==> config.mk <==
export PLATFORM = asap7
export DESIGN_NAME = ex_muldiv
export DESIGN_NICKNAME = d
export VERILOG_FILES = /design/src/rtl/ex_muldiv.sv
export SDC_FILE = /design/constraint.sdc
export NUM_CORES = 1
export LEC_CHECK = 0
export BUFFER_PORTS_ARGS = -buffer_cell BUFx2_ASAP7_75t_R
export CAP_MARGIN = 25
export CELL_PAD_IN_SITES_DETAIL_PLACEMENT = 0
export CELL_PAD_IN_SITES_GLOBAL_PLACEMENT = 1
export CORE_MARGIN = 1
export CORE_UTILIZATION = 53
export CORNER = BC
export CTS_BUF_LIST = BUFx4_ASAP7_75t_R
export DETAILED_ROUTE_END_ITERATION = 8
export PLACE_DENSITY = 0.94
export SYNTH_ARGS = -nofsm -noshare
export SYNTH_HDL_FRONTEND = slang
export SYNTH_SLANG_ARGS = --single-unit
==> constraint.sdc <==
# times in ps, capacitances in fF
create_clock -name iw_clk -period 730 [get_ports iw_clk]
set_clock_uncertainty 10 [all_clocks]
set_input_delay 109.5 -clock iw_clk [delete_from_list [all_inputs] [get_ports iw_clk]]
set_output_delay 109.5 -clock iw_clk [all_outputs]
set_load 0.5 [all_outputs]
==> src/rtl/ex_muldiv.sv <==
// Iterative multiply/divide unit: radix-2 shift-add multiply and restoring divide over WIDTH cycles.
// Latency: ow_done first high WIDTH+2 cycles after the accept cycle (2 for divides without MULDIV_DIV_EN).
// Backpressure: iw_stall holds the completed result in DONE; ow_ready is high only in IDLE.
// Configuration: define MULDIV_DIV_EN to build the divider datapath (DIVU/DIVS); otherwise divides return 0 with V set.
module ex_muldiv #(
    parameter int WIDTH = 24,
    parameter int CNT_W = 5
) (
    input  logic             iw_clk,
    input  logic             iw_rst,
    input  logic             iw_valid,
    output logic             ow_ready,
    input  logic [1:0]       iw_op,
    input  logic [WIDTH-1:0] iw_a,
    input  logic [WIDTH-1:0] iw_b,
    input  logic             iw_flush,
    input  logic             iw_stall,
    output logic             ow_busy,
    output logic             ow_done,
    output logic [WIDTH-1:0] ow_lo,
    output logic [WIDTH-1:0] ow_hi,
    output logic [3:0]       ow_flags
);

    localparam logic [1:0] OP_MULU = 2'b00;
    localparam logic [1:0] OP_MULS = 2'b01;
`ifdef MULDIV_DIV_EN
    localparam logic [1:0] OP_DIVS = 2'b11;
`endif

    typedef enum logic [1:0] {
        ST_IDLE,
        ST_RUN,
        ST_FIX,
        ST_DONE
    } state_t;

    state_t               state_q;
    logic [CNT_W-1:0]     cnt_q;
    logic [1:0]           op_q;
    logic [WIDTH-1:0]     hi_q;        // partial product high half / partial remainder
    logic [WIDTH-1:0]     lo_q;        // multiplier shifting out / dividend-then-quotient
    logic [WIDTH-1:0]     opnd_q;      // multiplicand or divisor magnitude
    logic                 neg_res_q;   // product or quotient must be negated in FIX
    logic [WIDTH-1:0]     res_lo_q;
    logic [WIDTH-1:0]     res_hi_q;
    logic [3:0]           flags_q;
`ifdef MULDIV_DIV_EN
    logic                 neg_rem_q;   // remainder takes the dividend's sign
    logic [WIDTH-1:0]     a_q;         // raw dividend, returned as remainder on divide-by-zero
    logic                 div0_q;
    logic                 ovf_q;       // most-negative / -1
    logic [WIDTH:0]       div_shift;
    logic [WIDTH-1:0]     div_diff;
    logic                 div_ge;
`endif

    logic                 a_neg;
    logic                 b_neg;
    logic [WIDTH-1:0]     a_mag;
    logic [WIDTH-1:0]     b_mag;
    logic [WIDTH:0]       mul_sum;
    logic [WIDTH-1:0]     step_hi_d;
    logic [WIDTH-1:0]     step_lo_d;
    logic [2*WIDTH-1:0]   prod_fix;
    logic [WIDTH-1:0]     fix_lo_d;
    logic [WIDTH-1:0]     fix_hi_d;
    logic [3:0]           fix_flags_d;

    // Operand magnitudes at accept; only the signed ops (op[0]=1) look at the sign bits
    always_comb begin
        a_neg = iw_op[0] & iw_a[WIDTH-1];
        b_neg = iw_op[0] & iw_b[WIDTH-1];
        a_mag = a_neg ? -iw_a : iw_a;
        b_mag = b_neg ? -iw_b : iw_b;
    end

    // One radix-2 iteration: shift-add for multiply, restoring subtract for divide
    always_comb begin
        mul_sum   = {1'b0, hi_q} + (lo_q[0] ? {1'b0, opnd_q} : {(WIDTH+1){1'b0}});
        step_hi_d = mul_sum[WIDTH:1];
        step_lo_d = {mul_sum[0], lo_q[WIDTH-1:1]};
`ifdef MULDIV_DIV_EN
        div_shift = {hi_q, lo_q[WIDTH-1]};
        div_ge    = div_shift >= {1'b0, opnd_q};
        // When the subtract succeeds the difference is below the divisor, so WIDTH bits suffice
        div_diff  = div_shift[WIDTH-1:0] - opnd_q;
        if (op_q[1]) begin
            step_hi_d = div_ge ? div_diff : div_shift[WIDTH-1:0];
            step_lo_d = {lo_q[WIDTH-2:0], div_ge};
        end
`endif
    end

    // Sign correction and flag generation for the FIX cycle
    always_comb begin
        prod_fix    = neg_res_q ? -{hi_q, lo_q} : {hi_q, lo_q};
        fix_lo_d    = prod_fix[WIDTH-1:0];
        fix_hi_d    = prod_fix[2*WIDTH-1:WIDTH];
        fix_flags_d = {prod_fix == '0,
                       (op_q == OP_MULS) & prod_fix[2*WIDTH-1],
                       (op_q == OP_MULU) & (|prod_fix[2*WIDTH-1:WIDTH]),
                       (op_q == OP_MULS) & (prod_fix[2*WIDTH-1:WIDTH] != {WIDTH{prod_fix[WIDTH-1]}})};
        if (op_q[1]) begin
`ifdef MULDIV_DIV_EN
            if (div0_q) begin
                fix_lo_d = '1;
                fix_hi_d = a_q;
            end else begin
                // Most-negative / -1 falls out naturally: magnitude 2^(W-1), positive sign, remainder 0
                fix_lo_d = neg_res_q ? -lo_q : lo_q;
                fix_hi_d = neg_rem_q ? -hi_q : hi_q;
            end
            fix_flags_d = {fix_lo_d == '0, (op_q == OP_DIVS) & fix_lo_d[WIDTH-1], 1'b0, div0_q | ovf_q};
`else
            fix_lo_d    = '0;
            fix_hi_d    = '0;
            fix_flags_d = 4'b0001;
`endif
        end
    end

    // Control FSM and datapath registers; reset beats flush, flush beats accept/stall
    always_ff @(posedge iw_clk) begin
        if (iw_rst) begin
            state_q   <= ST_IDLE;
            cnt_q     <= '0;
            op_q      <= OP_MULU;
            hi_q      <= '0;
            lo_q      <= '0;
            opnd_q    <= '0;
            neg_res_q <= 1'b0;
            res_lo_q  <= '0;
            res_hi_q  <= '0;
            flags_q   <= '0;
`ifdef MULDIV_DIV_EN
            neg_rem_q <= 1'b0;
            a_q       <= '0;
            div0_q    <= 1'b0;
            ovf_q     <= 1'b0;
`endif
        end else begin
            case (state_q)
                ST_IDLE: begin
                    if (iw_valid && !iw_flush) begin
                        op_q      <= iw_op;
                        cnt_q     <= CNT_W'(WIDTH - 1);
                        hi_q      <= '0;
                        neg_res_q <= a_neg ^ b_neg;
                        if (iw_op[1]) begin
                            lo_q   <= a_mag;
                            opnd_q <= b_mag;
                        end else begin
                            lo_q   <= b_mag;
                            opnd_q <= a_mag;
                        end
`ifdef MULDIV_DIV_EN
                        neg_rem_q <= a_neg;
                        a_q       <= iw_a;
                        div0_q    <= (iw_b == '0);
                        ovf_q     <= (iw_op == OP_DIVS) && (iw_a == {1'b1, {(WIDTH-1){1'b0}}}) && (&iw_b);
                        state_q   <= ST_RUN;
`else
                        state_q   <= iw_op[1] ? ST_FIX : ST_RUN;
`endif
                    end
                end
                ST_RUN: begin
                    if (iw_flush) begin
                        state_q <= ST_IDLE;
                    end else begin
                        hi_q  <= step_hi_d;
                        lo_q  <= step_lo_d;
                        cnt_q <= cnt_q - 1'b1;
                        if (cnt_q == '0) begin
                            state_q <= ST_FIX;
                        end
                    end
                end
                ST_FIX: begin
                    if (iw_flush) begin
                        state_q <= ST_IDLE;
                    end else begin
                        res_lo_q <= fix_lo_d;
                        res_hi_q <= fix_hi_d;
                        flags_q  <= fix_flags_d;
                        state_q  <= ST_DONE;
                    end
                end
                ST_DONE: begin
                    if (iw_flush || !iw_stall) begin
                        state_q <= ST_IDLE;
                    end
                end
                default: state_q <= ST_IDLE;
            endcase
        end
    end

    assign ow_ready = (state_q == ST_IDLE);
    assign ow_busy  = (state_q != ST_IDLE);
    assign ow_done  = (state_q == ST_DONE) && !iw_stall && !iw_flush;
    assign ow_lo    = res_lo_q;
    assign ow_hi    = res_hi_q;
    assign ow_flags = flags_q;

endmodule
==> results of run 1 <==
layout by cell type, fill, tap and decap left out, types with 7 or more instances in the layout:
cell type  instances
DFFHQNx1         133
BUFx2            109
AND2x2            95
INVx1             93
NOR2x1            84
AO21x1            84
XNOR2x2           82
NAND2x1           75
OA211x2           70
AND4x1            52
AOI211x1          41
AND3x1            40
XOR2x2            40
OA21x2            38
OR2x2             37
OR3x1             36
OAI21x1           22
OAI22x1           21
AND5x1            18
BUFx4             18
OR4x1             17
AOI21x1           17
AOI22x1           17
AO32x1            15
MAJx2             14
AO22x1            12
NOR3x1            12
OR5x1              9
AO221x1            9
INVx2              7
through the flow:
stage,utilization (%),cell area (µm²)
after CTS,56.4,171
after detailed placement,55.5,168
final,56.6,172
after floorplan,-,164
after global placement,55.3,168
after global routing,56.6,172
tightest hold or removal path, cell delays in order (launching register included):
cell,delay (ps)
DFFHQNx1,37
INVx1,8
AOI22x1,8
NOR2x1,6
power groups by stage:
stage / logic (mW) / clock network (mW) / registers, mW
2_1_floorplan: 0.317 / 0 / 0.348
3_3_place_gp: 0.335 / 0 / 0.366
3_5_place_dp: 0.340 / 0 / 0.367
4_1_cts: 0.340 / 0.184 / 0.356
5_1_grt: 0.355 / 0.192 / 0.358
6_report: 0.343 / 0.183 / 0.357
worst min path at each step:
stage,end,cells after the start,start,slack [ps]
6_report,ow_hi[14]$_SDFFE_PP0P_,3,ow_hi[14]$_SDFFE_PP0P_,36
5_1_grt,ow_lo[20]$_SDFFE_PP0P_,3,ow_lo[20]$_SDFFE_PP0P_,37
4_1_cts,ow_hi[14]$_SDFFE_PP0P_,3,ow_hi[14]$_SDFFE_PP0P_,36
3_5_place_dp,ow_hi[14]$_SDFFE_PP0P_,3,ow_hi[14]$_SDFFE_PP0P_,36
3_3_place_gp,ow_hi[5]$_SDFFE_PP0P_,3,ow_hi[5]$_SDFFE_PP0P_,35
2_1_floorplan,ow_lo[20]$_SDFFE_PP0P_,3,ow_lo[20]$_SDFFE_PP0P_,34
cells by family (layout without fill, tap and decap cells):
group,count (synthesis),count (layout)
flops,134,134
xor+xnor,122,122
fa+ha+maj,15,15
simple gates,480,480
buf+inv,206,244
compound gates,366,366
flip-flops by register name, indices dropped and copies added (netlist names):
name and flops:
lo_q 24, opnd_q 24, op_q 2, hi_q 24
cnt_q 5, ow_lo 24, state_q 2, ow_flags 4
neg_res_q 1, ow_hi 24
metal layers:
metal | track usage, % | up-vias
M7 | 0 | -
M6 | 0 | 0
M5 | 2.40 | 0
M4 | 2.06 | 78
M3 | 21.3 | 748
M2 | 27.0 | 6538
M1 | - | 4760
layout make-up:
class	instances	area share [%]
clock buffer	18	1.07
clock inverter	14	0.638
inverter	94	2.41
multi-input combinational	983	65.5
sequential	134	22.8
tap	128	2.18
timing repair buffer	118	5.47
==> flow_metrics.tcl, run 1 <==
set metrics [dict create \
    outcome "complete, no violations" \
    postSynthAreaPerCell_um2 0.124 \
    die_y_um 19.6 \
    drive_gt1_share_pct 40.0 \
    fin_ws_ps 343 \
    internal_power_uw 545 \
    max-clock-path-buffers 2 \
    hold_path_class "reg2reg" \
    insertion_delay_ps 57 \
    clkTransAtPathRegs_ps 20 \
    syn_nets 1379 \
    m2_length_mm 1.40 \
    synthArstFlopShare_pct 0 \
    route.detailed.drc 0 \
    tns_ps 0 \
    min_period_ps 387 \
    synthTopCellsByArea "DFFHQNx1 24%, XNOR2x2 8.0%, AND2x2 5.1%, OA211x2 5.0%, BUFx2 4.7%" \
    drv_cap 0 \
    track_usage_pct 10.9 \
    post_cts_resized 0 \
    timing.fmax_ghz 2.59 \
    dp_slack_ps 309 \
    synthTopCellsByCount "134 x DFFHQNx1, 106 x BUFx2, 95 x AND2x2, 93 x INVx1" \
    fin_crit_sh_pct 53.0 \
    rr_endpoint "ow_flags[1]$_SDFFE_PP0P_" \
    gp_congestion 0.611 \
    synth_compound_area_share_pct 27.7 \
    clockPowerShare_pct 20.7 \
    diodes 0 \
    ys_ff_latch 134 \
    critPathMostFrequentCell "OR4x1" \
    dp_hpwl_mm 2.68 \
    slowest_stage "AND4x1" \
    synth_top_area_share_pct 23.9 \
    worstPathRequired_ps 774 \
    synth_fa_ha_area_share_pct 1.25 \
    synth_ff_type "DFFHQNx1" \
    synth_xor_area_share_pct 11.9 \
    whs_ps 35.6 \
    initial_utilization_pct 54.0 \
    rsz0062_at_grt "false" \
    grt_max_degree 79 \
    stdcell_count 1489 \
    die_w_um 19.6 \
    multiInputGateArea_um2 112 \
    cts_tree "done" \
    syn-cell-area_um2 164 \
    post-cts-setup-buffers 0 \
    crit_cells 9 \
    synth_warnings 1 \
    finalNetCount 1404 \
    synth_top_area_cell "DFFHQNx1" \
    wirelength_mm 3.48 \
    critPathLaunchType "flip-flop" \
    pwr-share-comb_pct 38.8 \
    finalSetupViolations 0 \
    critPathLaunch "lo_q[9]$_SDFFE_PP0P_" \
    cts_num_sinks 134 \
    power_density_mw_per_mm2 5150 \
    tightest_slew_ps 173 \
    crit_fanout 14 \
    cpPeakStageDelay_ps 59 \
    arrival_ps 431 \
    synth_cell_types 43 \
    dp.cells 1456 \
    vias 12100 \
    dieArea_um2 383 \
    synthCells 1323 \
    ios 110 \
    maxSlewHeadroom_pct 45.8 \
    worst_r2r_startpoint "lo_q[9]$_SDFFE_PP0P_" \
    final_antenna_net_count 0 \
    area.growth.synth_to_final_pct 4.71 \
    m3WireLength_mm 1.66 \
    viasPerCell 8.14 \
    top_layer_used "M5" \
    path_class "reg2reg" \
    drt_pre_antenna_iters 4 \
    r2r_slack_ps 343 \
    slew_violations 0 \
    switchingPower_uw 337 \
    p_leak_nw 115 \
    crit_path_cell_trace "AND4x1 > AND4x1 > AOI211x1 > OR5x1 > OR4x1 > OR4x1 > OR4x1 > OR3x1 > AO32x1" \
    yosysMostFrequentCell "DFFHQNx1" \
    grt_pass1_vias 10700 \
    grt_first_pass_wirelength_mm 5.45 \
    numCtsBuffers 17 \
    portBuffers 109 \
    critPathCapture "ow_flags[1]$_SDFFE_PP0P_" \
    dr.first_iter.drc_count 355 \
    overflow 0 \
    final-hold-violation-count 0 \
    synth_simple_gate_area_share_pct 27.6 \
    switching_share_pct 38.2 \
    routed-wl-m4_um 340 \
    nFillCells 1629 \
    crit_buf_inv 0 \
    crit_path_end_kind "flip-flop" \
    seqPwrFrac_pct 40.4 \
    holdBufCountCts 0 \
    fp-row-count 64 \
    synth_comb_area_leader "compound AO/OA/AOI/OAI gates" \
    cp_top_family "simple AND/OR/NAND/NOR gates" \
    p_total_uw 882 \
    h-tree-depth 4 \
    r2r_cells 9 \
    seq_area_um2 39.1 \
    clock-root-buffer "BUFx4" \
    ys_seq_area_share_pct 23.9 \
    coreArea_um2 303 \
    ir_drop_mv 1.98 \
    wl_per_cell_um 2.34 \
]
Power figures use the tool's default switching activity.
==> run 2: changes to the inputs <==
--- a/config.mk
+++ b/config.mk
@@ -10,11 +10,11 @@
 export CELL_PAD_IN_SITES_DETAIL_PLACEMENT = 0
 export CELL_PAD_IN_SITES_GLOBAL_PLACEMENT = 1
 export CORE_MARGIN = 1
-export CORE_UTILIZATION = 53
+export CORE_UTILIZATION = 49
 export CORNER = BC
 export CTS_BUF_LIST = BUFx4_ASAP7_75t_R
 export DETAILED_ROUTE_END_ITERATION = 8
-export PLACE_DENSITY = 0.94
+export PLACE_DENSITY = 0.88
 export SYNTH_ARGS = -nofsm -noshare
 export SYNTH_HDL_FRONTEND = slang
 export SYNTH_SLANG_ARGS = --single-unit
==> constraint.sdc (replaced) <==
# times in ps, capacitances in fF
create_clock -name iw_clk -period 380 [get_ports iw_clk]
set_clock_uncertainty 10 [all_clocks]
set_input_delay 57 -clock iw_clk [delete_from_list [all_inputs] [get_ports iw_clk]]
set_output_delay 57 -clock iw_clk [all_outputs]
set_load 0.5 [all_outputs]
==> run 2 against run 1 <==
Net effect: maximum frequency grew 9.4%; sequential power up 86%; first-iteration DRC count down 14%; utilization is 3.6 points lower; register-to-register slack lost 320 ps; count of clock-buffer cells in the layout stayed put; hold slack got worse by 18 ps; largest power group is now combinational logic.
==> flow_metrics.tcl, run 2 (synthesis gave the netlist of run 1 again) <==
set metrics [dict create \
    outcome "complete, no violations" \
    gp_congestion 0.613 \
    crit_buf_inv 2 \
    rr_endpoint "hi_q[21]$_SDFFE_PP0P_" \
    cts_tree "done" \
    hold_depth 4 \
    crit_path_cell_trace "BUFx3 > BUFx6f > NOR2x1 > XNOR2x2 > AND5x1 > OA31x2 > OR3x1 > AOI221x1 > OA211x2 > XNOR2x2 > AO32x1" \
    grt_max_degree 65 \
    area.growth.synth_to_final_pct 6.66 \
    fin_crit_sh_pct 93.0 \
    internal_power_mw 1.06 \
    tns_ps 0 \
    max-clock-path-buffers 2 \
    holdBufCountCts 0 \
    dp_slack_ps 27.1 \
    drv_cap 0 \
    drt_pre_antenna_iters 6 \
    final-hold-violation-count 0 \
    dr.first_iter.drc_count 306 \
    initial_utilization_pct 49.6 \
    whs_endpoint "state_q[1]$_SDFFE_PP0P_" \
    numCtsBuffers 17 \
    cpPeakStageDelay_ps 43 \
    cts_num_sinks 134 \
    min_period_ps 354 \
    p_leak_nw 120 \
    grt_first_pass_wirelength_mm 5.61 \
    vias 12400 \
    overflow 0 \
    power_density_mw_per_mm2 9730 \
    timing.fmax_ghz 2.83 \
    slowest_stage "DFFHQNx2" \
    rsz0062_at_grt "false" \
    seqPwrFrac_pct 39.1 \
    dp_hpwl_mm 2.90 \
    maxSlewHeadroom_pct 35.3 \
    dieArea_um2 411 \
    drive_gt1_share_pct 41.7 \
    clock-root-buffer "BUFx4" \
    worstPathRequired_ps 417 \
    wirelength_mm 3.64 \
    critPathMostFrequentCell "XNOR2x2" \
    crit_fanout 45 \
    post-cts-setup-buffers 0 \
    die_w_um 20.3 \
    r2r_cells 11 \
    hold_path_class "in2reg" \
    portBuffers 109 \
    hp-start "iw_stall" \
    ios 110 \
    r2r_slack_ps 26 \
    cp_top_family "compound AO/OA/AOI/OAI gates" \
    clockPowerShare_pct 19.3 \
    tightest_slew_ps 207 \
    h-tree-depth 4 \
    grt_pass1_vias 10900 \
    wl_per_cell_um 2.37 \
    clkTransAtPathRegs_ps 18 \
    slew_violations 0 \
    switchingPower_uw 639 \
    pwr-share-comb_pct 41.6 \
    fin_ws_ps 26.5 \
    die_y_um 20.3 \
    finalNetCount 1445 \
    final_cell_mix "132 x DFFHQNx1, 109 x BUFx2, 95 x AND2x2, 93 x INVx1" \
    fp-row-count 67 \
    post_cts_resized 0 \
    arrival_ps 390 \
    path_class "reg2reg" \
    final_common_cell "DFFHQNx1" \
    ir_drop_mv 3.05 \
    diodes 0 \
    nFillCells 1737 \
    coreArea_um2 330 \
    viasPerCell 8.11 \
    finalSetupViolations 0 \
    insertion_delay_ps 56 \
    final_antenna_net_count 0 \
    crit_path_end_kind "flip-flop" \
    route.detailed.drc 0 \
    track_usage_pct 10.6 \
    switching_share_pct 37.6 \
    critPathLaunchType "flip-flop" \
    worst_r2r_startpoint "lo_q[0]$_SDFFE_PP0P_" \
]
## run 2: how the worst max path moves through the flow
| stage | startpoint | end | slack, ps | cells after the start |
|---|---|---|---|---|
| floorplan | lo_q[0]$_SDFFE_PP0P_ | hi_q[21]$_SDFFE_PP0P_ | 0.2 | 15 |
| global placement | iw_b[0] | lo_q[22]$_SDFFE_PP0P_ | 27 | 10 |
| detailed placement | iw_b[0] | lo_q[22]$_SDFFE_PP0P_ | 27 | 10 |
| CTS | lo_q[0]$_SDFFE_PP0P_ | hi_q[21]$_SDFFE_PP0P_ | 32 | 11 |
| global route | lo_q[0]$_SDFFE_PP0P_ | hi_q[21]$_SDFFE_PP0P_ | 22 | 11 |
| finish | lo_q[0]$_SDFFE_PP0P_ | hi_q[21]$_SDFFE_PP0P_ | 26 | 11 |
## run 2: area by class of cell
| type | instances | area [µm²] | share of cell area (%) |
|---|---|---|---|
| well taps | 134 | 3.91 | 2.24 |
| clock inverters | 11 | 0.802 | 0.459 |
| clock buffers | 18 | 1.84 | 1.05 |
| repair buffers | 159 | 12.7 | 7.25 |
| multi-input cells | 983 | 112 | 64.3 |
| flip-flops and latches | 134 | 39.1 | 22.4 |
| inverters | 94 | 4.13 | 2.36 |
## run 2: stage by stage
step / hold slack [ps] / cell area (µm²) / instances / utilization, % / power, mW
4_1_cts: 14.1 / 175 / 1533 / 52.9 / 1.70
5_1_grt: 15.8 / 175 / 1533 / 52.9 / 1.74
3_5_place_dp: 35.6 / 172 / 1504 / 52.1 / 1.38
6_report: 17.6 / 175 / 1533 / 52.9 / 1.70
3_3_place_gp: 35.0 / 172 / 1504 / 52.1 / 1.38
2_1_floorplan: 34.2 / 164 / 1323 / - / 1.28
## run 2: layer usage
| layer | routed length [µm] | global-route usage, % |
|---|---|---|
| M7 | 0 | 0 |
| M6 | 0 | 0 |
| M5 | 64 | 2.02 |
| M4 | 377 | 2.74 |
| M3 | 1710 | 20.9 |
| M2 | 1480 | 25.8 |
## run 2: worst register-to-register path, stage by stage (launching register included)
cell and delay [ps]:
DFFHQNx2 43, BUFx3 29, BUFx6f 39, NOR2x1 41, XNOR2x2 28, AND5x1 30
OA31x2 23, OR3x1 17, AOI221x1 19, OA211x2 29, XNOR2x2 21, AO32x1 17
## run 2: power by group through the flow
| stage | Clock, mW | Sequential (mW) | Combinational, mW |
|---|---|---|---|
| global placement | 0 | 0.683 | 0.698 |
| global route | 0.345 | 0.667 | 0.732 |
| CTS | 0.329 | 0.664 | 0.702 |
| finish | 0.328 | 0.665 | 0.707 |
| detailed placement | 0 | 0.684 | 0.701 |
| floorplan | 0 | 0.669 | 0.610 |
==> run 3: changes to the inputs <==
--- a/config.mk
+++ b/config.mk
@@ -10,11 +10,13 @@
 export CELL_PAD_IN_SITES_DETAIL_PLACEMENT = 0
 export CELL_PAD_IN_SITES_GLOBAL_PLACEMENT = 1
 export CORE_MARGIN = 1
-export CORE_UTILIZATION = 49
+export CORE_UTILIZATION = 53
 export CORNER = BC
 export CTS_BUF_LIST = BUFx4_ASAP7_75t_R
+export CTS_CLUSTER_DIAMETER = 15
 export DETAILED_ROUTE_END_ITERATION = 8
-export PLACE_DENSITY = 0.88
+export GPL_TIMING_DRIVEN = 0
+export PLACE_DENSITY = 0.94
 export SYNTH_ARGS = -nofsm -noshare
 export SYNTH_HDL_FRONTEND = slang
 export SYNTH_SLANG_ARGS = --single-unit
==> constraint.sdc (replaced) <==
# times in ps, capacitances in fF
create_clock -name iw_clk -period 440 [get_ports iw_clk]
set_clock_uncertainty 10 [all_clocks]
set_input_delay 66 -clock iw_clk [delete_from_list [all_inputs] [get_ports iw_clk]]
set_output_delay 66 -clock iw_clk [all_outputs]
set_load 0.5 [all_outputs]
==> run 3 against run 2 <==
Net effect: die area down 6.8%; global-route usage rose by 2.0 points; first-iteration DRC count rose by 14%; count of clock-buffer cells in the layout increased by 2; hold slack improved by 6.2 ps; sequential share of layout area fell by 0.57 points; largest cell class unchanged.
==> flow_metrics.tcl, run 3 (synthesis gave the netlist of run 1 again) <==
set metrics [dict create \
    portBuffers 107 \
    max-clock-path-buffers 2 \
    worstPathRequired_ps 479 \
    finalNetCount 1504 \
    drt_pre_antenna_iters 4 \
    dp.cells 1558 \
    rsz0062_at_grt "false" \
    stdcell_count 1589 \
    initial_utilization_pct 54.0 \
    ir_drop_mv 3.12 \
    overflow 0 \
    placed_area_um2 175 \
    m2_length_mm 1.53 \
    route.detailed.drc 0 \
    post-route-cell-area_um2 179 \
    min_period_ps 416 \
    finalSetupViolations 0 \
    m3WireLength_mm 2.01 \
    clock-root-buffer "BUFx4" \
    critPathLaunchType "flip-flop" \
    fin_crit_sh_pct 94.6 \
    outcome "complete, no violations" \
    power_density_mw_per_mm2 8520 \
    dr.first_iter.drc_count 350 \
    cts_num_sinks 134 \
    final_antenna_net_count 0 \
    cts_tree "done" \
    final_common_cell "BUFx2" \
    r2r_cells 14 \
    p_leak_nw 122 \
    fp-row-count 64 \
    vias 13000 \
    final_cell_mix "209 x BUFx2, 134 x DFFHQNx1, 95 x AND2x2, 93 x INVx1" \
    drv_cap 0 \
    gp_congestion 0.619 \
    hold_depth 4 \
    path_class "reg2reg" \
    post-cts-setup-buffers 0 \
    hold_path_class "in2reg" \
    coreArea_um2 303 \
    tightest_slew_ps 62.1 \
    wirelength_mm 4.02 \
    dp_hpwl_mm 3.28 \
    whs_ps 23.8 \
    die_y_um 19.6 \
    clkTransAtPathRegs_ps 20 \
    final-hold-violation-count 0 \
    timing.fmax_ghz 2.40 \
    insertion_delay_ps 58 \
    ios 110 \
    numCtsBuffers 17 \
    crit_path_end_kind "flip-flop" \
    routed-wl-m4_um 389 \
    grt_max_degree 17 \
    maxSlewHeadroom_pct 80.6 \
    grt_pass1_vias 11400 \
    track_usage_pct 12.6 \
    slew_violations 0 \
    crit_fanout 19 \
    wl_per_cell_um 2.53 \
    holdBufCountCts 0 \
    arrival_ps 455 \
    dieArea_um2 383 \
    drive_gt1_share_pct 44.1 \
    area.growth.synth_to_final_pct 9.36 \
    viasPerCell 8.19 \
    grt_first_pass_wirelength_mm 6.11 \
    tns_ps 0 \
    diodes 0 \
    die_w_um 19.6 \
    h-tree-depth 4 \
]
-- run 3: final timing paths --
check,start,endpoint,slack (ps)
worst min-delay path,iw_stall,state_q[1]$_SDFFE_PP0P_,24
worst max register to register,lo_q[0]$_SDFFE_PP0P_,hi_q[21]$_SDFFE_PP0P_,24
worst min register to register,ow_hi[19]$_SDFFE_PP0P_,ow_hi[19]$_SDFFE_PP0P_,35
worst max-delay path,lo_q[0]$_SDFFE_PP0P_,hi_q[21]$_SDFFE_PP0P_,24
-- run 3: timing repair --
action,4_1_cts,5_1_grt
setup endpoints to repair,2,3
cloned,0,0
resized for setup,2,1
hold endpoints to repair,0,0
-- run 3: layout make-up --
type | instances | area, µm²
clock inverters | 12 | 1.79
multi-input cells | 983 | 112
well taps | 128 | 3.73
repair buffers | 107 | 7.80
fillers | 1691 | 124
inverters | 94 | 4.13
clock buffers | 20 | 2.04
plain buffers | 111 | 8.31
flip-flops and latches | 134 | 39.1
-- run 3: power breakdown --
group          leakage (nW)  switching (mW)  internal, mW
Sequential             22.0          0.0452         0.523
Clock                  2.43           0.198         0.128
Combinational          97.6           0.347         0.286
Total                   122           0.590         0.937
-- run 3: worst max-delay path, cell delays in order (launching register included) --
cell and delay, ps:
DFFHQNx1 45, BUFx3 26, BUFx3 34, BUFx3 31
NOR2x1 20, FAx1 26, AO22x1 26, OR3x1 24
AOI211x1 19, OA31x2 29, OR3x1 17, AOI221x1 19
OA211x2 29, XNOR2x2 21, AO32x1 17
-- run 3: stage by stage --
stage	util [%]	total power, mW	worst slack, ps
2_1_floorplan	-	1.10	32.3
3_3_place_gp	57.8	1.21	-11.8
3_5_place_dp	57.8	1.21	-12.2
4_1_cts	59.1	1.52	3.15
5_1_grt	59.1	1.56	9.44
6_report	59.1	1.53	23.6
-- run 3: routing by layer --
metal	share of wire, %	track usage (%)	vias up
M1	-	-	4960
M2	38	29.4	7130
M3	50	26.1	844
M4	9.7	2.55	86
M5	2.2	2.66	0
M6	0	0	0
M7	0	0	-
